==> src/rtl/spi_cmd_ctrl.sv <==
// SPI command decoder: a command byte sets the address and direction.
// Following bytes become register-bank writes, or dummy bytes that trigger reads.
module spi_cmd_ctrl #(
    parameter int TIMEOUT = 16
) (
    input  logic       in_clk,
    input  logic       in_rst,
    input  logic       in_cs_n,
    input  logic       in_rx_valid,
    input  logic [7:0] in_rx_byte,
    output logic [7:0] o_tx_byte,
    output logic       o_tx_valid,
    output logic [6:0] o_reg_addr,
    output logic [7:0] o_reg_wdata,
    output logic       o_reg_we,
    output logic       o_reg_re,
    input  logic [7:0] in_reg_rdata,
    input  logic       in_reg_ack,
    input  logic       in_err_clr,
    output logic       o_busy,
    output logic       o_err,
    output logic [7:0] o_frame_cnt,
    output logic [2:0] dbg_state
);

    typedef enum logic [2:0] {
        IDLE    = 3'd0,
        CMD     = 3'd1,
        WR_DATA = 3'd2,
        WR_REQ  = 3'd3,
        RD_REQ  = 3'd4,
        RD_WAIT = 3'd5
    } state_t;

    localparam logic [7:0] TMR_LAST = 8'(TIMEOUT - 1);

    state_t     state, state_d;
    logic       cs_prev;
    logic [6:0] addr, addr_d;
    logic [7:0] wdata, wdata_d;
    logic [7:0] tx_byte, tx_byte_d;
    logic       tx_valid, tx_valid_d;
    logic       err, err_d, err_event;
    logic [7:0] frame_cnt, frame_cnt_d;
    logic [7:0] tmr, tmr_d;

    // Register handshake: o_reg_we/o_reg_re is a level request held with stable
    // address/data until the single-cycle in_reg_ack, then drops the next cycle.
    always_ff @(posedge in_clk) begin
        if (in_rst) begin
            state     <= IDLE;
            cs_prev   <= 1'b0;
            addr      <= 7'h00;
            wdata     <= 8'h00;
            tx_byte   <= 8'h00;
            tx_valid  <= 1'b0;
            err       <= 1'b0;
            frame_cnt <= 8'h00;
            tmr       <= 8'h00;
        end else begin
            state     <= state_d;
            cs_prev   <= in_cs_n;
            addr      <= addr_d;
            wdata     <= wdata_d;
            tx_byte   <= tx_byte_d;
            tx_valid  <= tx_valid_d;
            err       <= err_d;
            frame_cnt <= frame_cnt_d;
            tmr       <= tmr_d;
        end
    end

    always_comb begin
        state_d     = state;
        addr_d      = addr;
        wdata_d     = wdata;
        tx_byte_d   = tx_byte;
        tx_valid_d  = 1'b0;
        frame_cnt_d = frame_cnt;
        tmr_d       = tmr;
        err_event   = 1'b0;

        // Chip-select release overrides everything, including a same-cycle ack.
        if (state != IDLE && in_cs_n) begin
            state_d     = IDLE;
            frame_cnt_d = frame_cnt + 8'd1;
        end else begin
            case (state)
                IDLE: begin
                    if (cs_prev && !in_cs_n) state_d = CMD;
                end
                CMD: begin
                    if (in_rx_valid) begin
                        addr_d  = in_rx_byte[6:0];
                        tmr_d   = 8'h00;
                        state_d = in_rx_byte[7] ? RD_REQ : WR_DATA;
                    end
                end
                WR_DATA: begin
                    if (in_rx_valid) begin
                        wdata_d = in_rx_byte;
                        tmr_d   = 8'h00;
                        state_d = WR_REQ;
                    end
                end
                WR_REQ: begin
                    err_event = in_rx_valid;
                    if (in_reg_ack) begin
                        addr_d  = addr + 7'd1;
                        state_d = WR_DATA;
                    end else if (tmr == TMR_LAST) begin
                        err_event = 1'b1;
                        addr_d    = addr + 7'd1;
                        state_d   = WR_DATA;
                    end else begin
                        tmr_d = tmr + 8'd1;
                    end
                end
                RD_REQ: begin
                    err_event = in_rx_valid;
                    if (in_reg_ack) begin
                        tx_byte_d  = in_reg_rdata;
                        tx_valid_d = 1'b1;
                        addr_d     = addr + 7'd1;
                        state_d    = RD_WAIT;
                    end else if (tmr == TMR_LAST) begin
                        // Timed-out read returns a recognisable filler byte.
                        err_event  = 1'b1;
                        tx_byte_d  = 8'hEE;
                        tx_valid_d = 1'b1;
                        addr_d     = addr + 7'd1;
                        state_d    = RD_WAIT;
                    end else begin
                        tmr_d = tmr + 8'd1;
                    end
                end
                RD_WAIT: begin
                    if (in_rx_valid) begin
                        tmr_d   = 8'h00;
                        state_d = RD_REQ;
                    end
                end
                default: state_d = IDLE;
            endcase
        end

        err_d = (err & ~in_err_clr) | err_event;
    end

    assign o_tx_byte   = tx_byte;
    assign o_tx_valid  = tx_valid;
    assign o_reg_addr  = addr;
    assign o_reg_wdata = wdata;
    assign o_reg_we    = (state == WR_REQ);
    assign o_reg_re    = (state == RD_REQ);
    assign o_busy      = (state != IDLE);
    assign o_err       = err;
    assign o_frame_cnt = frame_cnt;
    assign dbg_state   = state;

endmodule

==> config.mk <==
export PLATFORM = asap7
export DESIGN_NAME = spi_cmd_ctrl
export DESIGN_NICKNAME = d
export VERILOG_FILES = /design/src/rtl/spi_cmd_ctrl.sv
export SDC_FILE = /design/constraint.sdc
export NUM_CORES = 1
export LEC_CHECK = 0
export ABC_AREA = 1
export BUFFER_PORTS_ARGS = -buffer_cell BUFx2_ASAP7_75t_R
export CORE_UTILIZATION = 45
export CORNER = BC
export DETAILED_ROUTE_END_ITERATION = 8
export PLACE_DENSITY = 0.73
export RECOVER_POWER = 50
export SLEW_MARGIN = 30
export SYNTH_ARGS = -nofsm -noshare
export SYNTH_HDL_FRONTEND = slang
export SYNTH_SLANG_ARGS = --single-unit
==> constraint.sdc <==
# times in ps, capacitances in fF
create_clock -name in_clk -period 350 [get_ports in_clk]
set_input_delay 70 -clock in_clk [delete_from_list [all_inputs] [get_ports in_clk]]
set_output_delay 70 -clock in_clk [all_outputs]
set_load 2 [all_outputs]
==> results by stage <==
Outcome:
- The run finished with clean final reports.

Global route:
- The largest net degree at the start of global routing is 24.
- Summed over all layers, the global routing overflow is 0.
- The wire length of the first global-routing pass is 1194 um.
- The number of global-route vias before repair is 2734.
- The overall track demand over capacity in global routing is 7.211%.

Clocking:
- The number of hold buffers added after CTS was 0.
- The clock drives 45 sinks.
- Clock-pin slew was measured on the worst setup and hold paths at 31 ps.
- The number of cells upsized or downsized after cts is 0.
- The cell chosen for the clock root is BUFx2.
- The number of H-tree branching levels is 2.
- The post-CTS setup buffer count is 0.
- Clock latency on the worst-skew pair, taken at its later pin, is 42 ps.
- TritonCTS built the clock tree.
- The maximum buffer depth of the clock tree is 2.
- In this run, CTS created clock tree buffers numbering 5.

Routing:
- The residual DRC count is 0.
- The count of routing violations after the opening detailed-route iteration is 57.
- The count of nets left with antenna violations once routing finished came out at 0.
- The wire length on M3 is 327 um.
- The total number of vias is 2757.
- The M4 routed wirelength is 63 um.
- The top routing layer in use is M5.
- The wire length on M2 is approximately 270 um.
- For this block, the routed nets add up to 699 um of wire.
- The detail-routed via count per cell is slightly above 6.
- The detailed-router iteration count before antenna repair is 2.
- After detailed routing, the average wire length per cell comes to 1.536 um.

Final layout:
- Leaving out fill and tap cells, the most frequent cell in the layout is BUFx2.
- In the final layout, the multi-input gates occupy roughly 22 um2.
- The layout net count is 408.
- The top cell types in the final layout, fill and taps aside, are BUFx2, INVx1, DFFHQNx1.
- The total inserted antenna cells is 0.
- The post-synthesis to final-layout area growth is 14.93%.
- The count of non-filler cells in the finished layout is 455.
- The number of filler cells placed in the layout is 477.
- The fraction of final layout cells with drive strength greater than 1 is 28.94%.
- The sequential cell area is 13.12 um2.

Placed design:
- The total half-perimeter wirelength after legalization and detailed placement is 565.6 um.
- The post-placement setup slack is 97.04 ps.
- The routability congestion estimate is 0.5368.
- The placed instance count is 447.
- The count of input and output buffers is 60.

Setup path:
- Of all nets on the critical path, the largest fanout is 12.
- The endpoint required time on the critical path is 383 ps.
- The origin of the critical flop-to-flop path is dbg_state[1].
- The slowest stage of the critical path is the DFFHQNx1 cell.
- The type of the worst setup path is reg -> reg.
- The worst setup path is launched from a flop.
- The worst register-to-register path has a setup slack of 76 ps.
- Measured in cells, the most critical reg-to-reg path has a length of 9.
- In this run the critical register-to-register path is captured at o_reg_addr[5].
- The highest cell delay on the worst timing path is 71 ps.
- The endpoint arrival time on the critical path is 307 ps.
- The endpoint kind of the worst setup timing path is a flop.
- The critical path goes through INVx3 > NAND2x2 > NOR2x2 > NOR2x1 > INVx1 > NAND2x1 > NAND2x2 > AO21x1 > NOR2x1.

Run:
- Max-cap violations in this run came to 0.

Die:
- After floorplanning, the core was sized to cover 85.26 um2.
- The total I/O pin count is 61.
- The die covers 128.3 um2.
- The die is 11.33 um tall.
- The initial core utilization is 45.93%.
- Measured along the x axis, the die boundary spans around 11 um.
- After floorplanning, the core was divided into 34 placement rows.

Timing:
- Setup repair after global routing left no endpoint under its margin.
- The final setup TNS is 0 ps.
- Static timing analysis puts the maximum clock frequency at 3.650 GHz.
- Measured against its own limit, the worst slew margin works out to 58.55%.
- The clock skew is 4.397 ps.
- The clock period could shrink to ~270 ps.
- The hold slack is 38.06 ps.
- The final number of hold-violating endpoints came to 0.
- The final period utilization is 78.29%.
- Setup violations remaining at the end of the flow were counted as 0.
- The slew at the pin closest to its max-slew limit is ~130 ps.
- The max-slew violation count came to 0.
- The final worst slack is between 70 and 80 ps.

Yosys:
- The post-synthesis cell type count is 24.
- The net count after synthesis is ~350.
- The cell count after synthesis is 330.
- The number of flip-flops and latches in the synthesized netlist is 45.
- The mean area per synthesized cell is 0.1187 um2.
- The count of warnings emitted by yosys is 1.
- After synthesis the cells add up to 39.16 um2.
- For this run, the register share of the synthesized area comes to 33.51%.

Hold path:
- The startpoint identified for the worst hold timing path is o_reg_addr[2].
- Along the worst hold path, the cell count comes to 1.
- The endpoint with the worst hold slack is o_reg_addr[2].
- The class of the most critical hold timing path is reg -> reg.

Power:
- The power spent charging and discharging nets is 302.4 uW.
- The total power consumption of the routed design is 706.7 uW.
- Combinational logic burns between 40 and 50% of the power.
- Per report_power, the clock group accounts for 15.3% of the total.
- The power per unit of standard cell area is 15700 nW/um2.
- The internal power of the cells is 404.2 uW.
- The worst-case vdd ir drop is ~0.0037 V.
- In this run, flip-flops and latches consume 39.6% of the power.
- The switching portion of total power is 42.79%.
- The leakage power is around 27 nW.
## sequential cells by signal (all words and copies together), names as in the netlist
| signal | count |
|---|---|
| o_reg_wdata | 8 |
| cs_prev | 1 |
| o_err | 1 |
| tmr | 8 |
| dbg_state | 3 |
| o_frame_cnt | 8 |
| o_tx_byte | 8 |
| o_reg_addr | 7 |
| o_tx_valid | 1 |
## worst max-delay path by stage
| stage | from | endpoint | depth (start not counted) |
|---|---|---|---|
| 5_1_grt | dbg_state[1] | o_reg_addr[5] | 9 |
| 3_5_place_dp | in_reg_ack | o_tx_byte[1] | 6 |
| 2_1_floorplan | in_reg_ack | o_tx_byte[5] | 7 |
| 4_1_cts | dbg_state[1] | o_reg_addr[5] | 9 |
| 3_3_place_gp | in_reg_ack | o_tx_byte[2] | 6 |
| 6_report | dbg_state[1] | o_reg_addr[5] | 9 |
## layer usage
metal | up-vias | GRT usage [%]
M7 | - | 0
M6 | 0 | 0
M5 | 0 | 3.065
M4 | 46 | 2.409
M3 | 130 | 14.17
M2 | 1419 | 15.65
M1 | 1162 | -
## power groups by stage
stage	Sequential, mW	Combinational, mW	Clock (mW)
2_1_floorplan	0.285	0.290	0
3_3_place_gp	0.289	0.321	0
3_5_place_dp	0.289	0.323	0
4_1_cts	0.281	0.323	0.110
5_1_grt	0.282	0.336	0.115
6_report	0.280	0.319	0.108
## logic make-up (layout without fill, tap and decap cells)
group / count (synthesis) / in the layout / share of synthesized area [%]
xor gates and xnor gates: 5 / 5 / 2.048
buffers and inverters: 75 / 132 / 10.57
AOI/OAI and AO/OA: 88 / 88 / 25.09
DFF: 45 / 45 / 33.51
and+or+nand+nor: 117 / 117 / 28.78
## synthesized netlist by cell type, drive strengths merged
cell type | number | area share, %
INV | 61 | 7.0
DFFHQN | 45 | 34
NOR2 | 45 | 10
NAND2 | 36 | 8.6
AOI21 | 32 | 9.5
OAI21 | 27 | 8.0
BUF | 14 | 3.5
AO21 | 13 | 2.9
AND2 | 12 | 2.7
AND3 | 11 | 2.5
OA211 | 10 | 3.0
OR5 | 6 | 1.8
OA21 | 5 | 1.3
XOR2 | 5 | 2.0
NAND3 | 3 | 1.2
NOR3 | 3 | 1.2
AO22 | 1 | 0.34
OR4 | 1 | 0.26
## metrics by stage
step / utilization [%] / instance area, um2
floorplan: - / 39.16
global placement: 52.07 / 44.40
detailed placement: 52.07 / 44.40
CTS: 52.94 / 45.14
global route: 52.79 / 45.01
finish: 52.79 / 45.01
## final cells by class
cell class | count | area share, %
clock buffers | 6 | 1.328
clock inverters | 2 | 0.3239
inverters | 61 | 6.090
multi-input cells | 210 | 48.40
flip-flops and latches | 45 | 29.15
well taps | 68 | 4.406
repair buffers | 63 | 10.30
## critical path: cells and delay by family (launching register included)
kind	cells	cell delay (ps)
and+or+nand+nor	6	126
DFF	1	71
buffers and inverters	2	39
AOI/OAI and AO/OA	1	25
No activity file was read; power rests on OpenSTA's default activity.
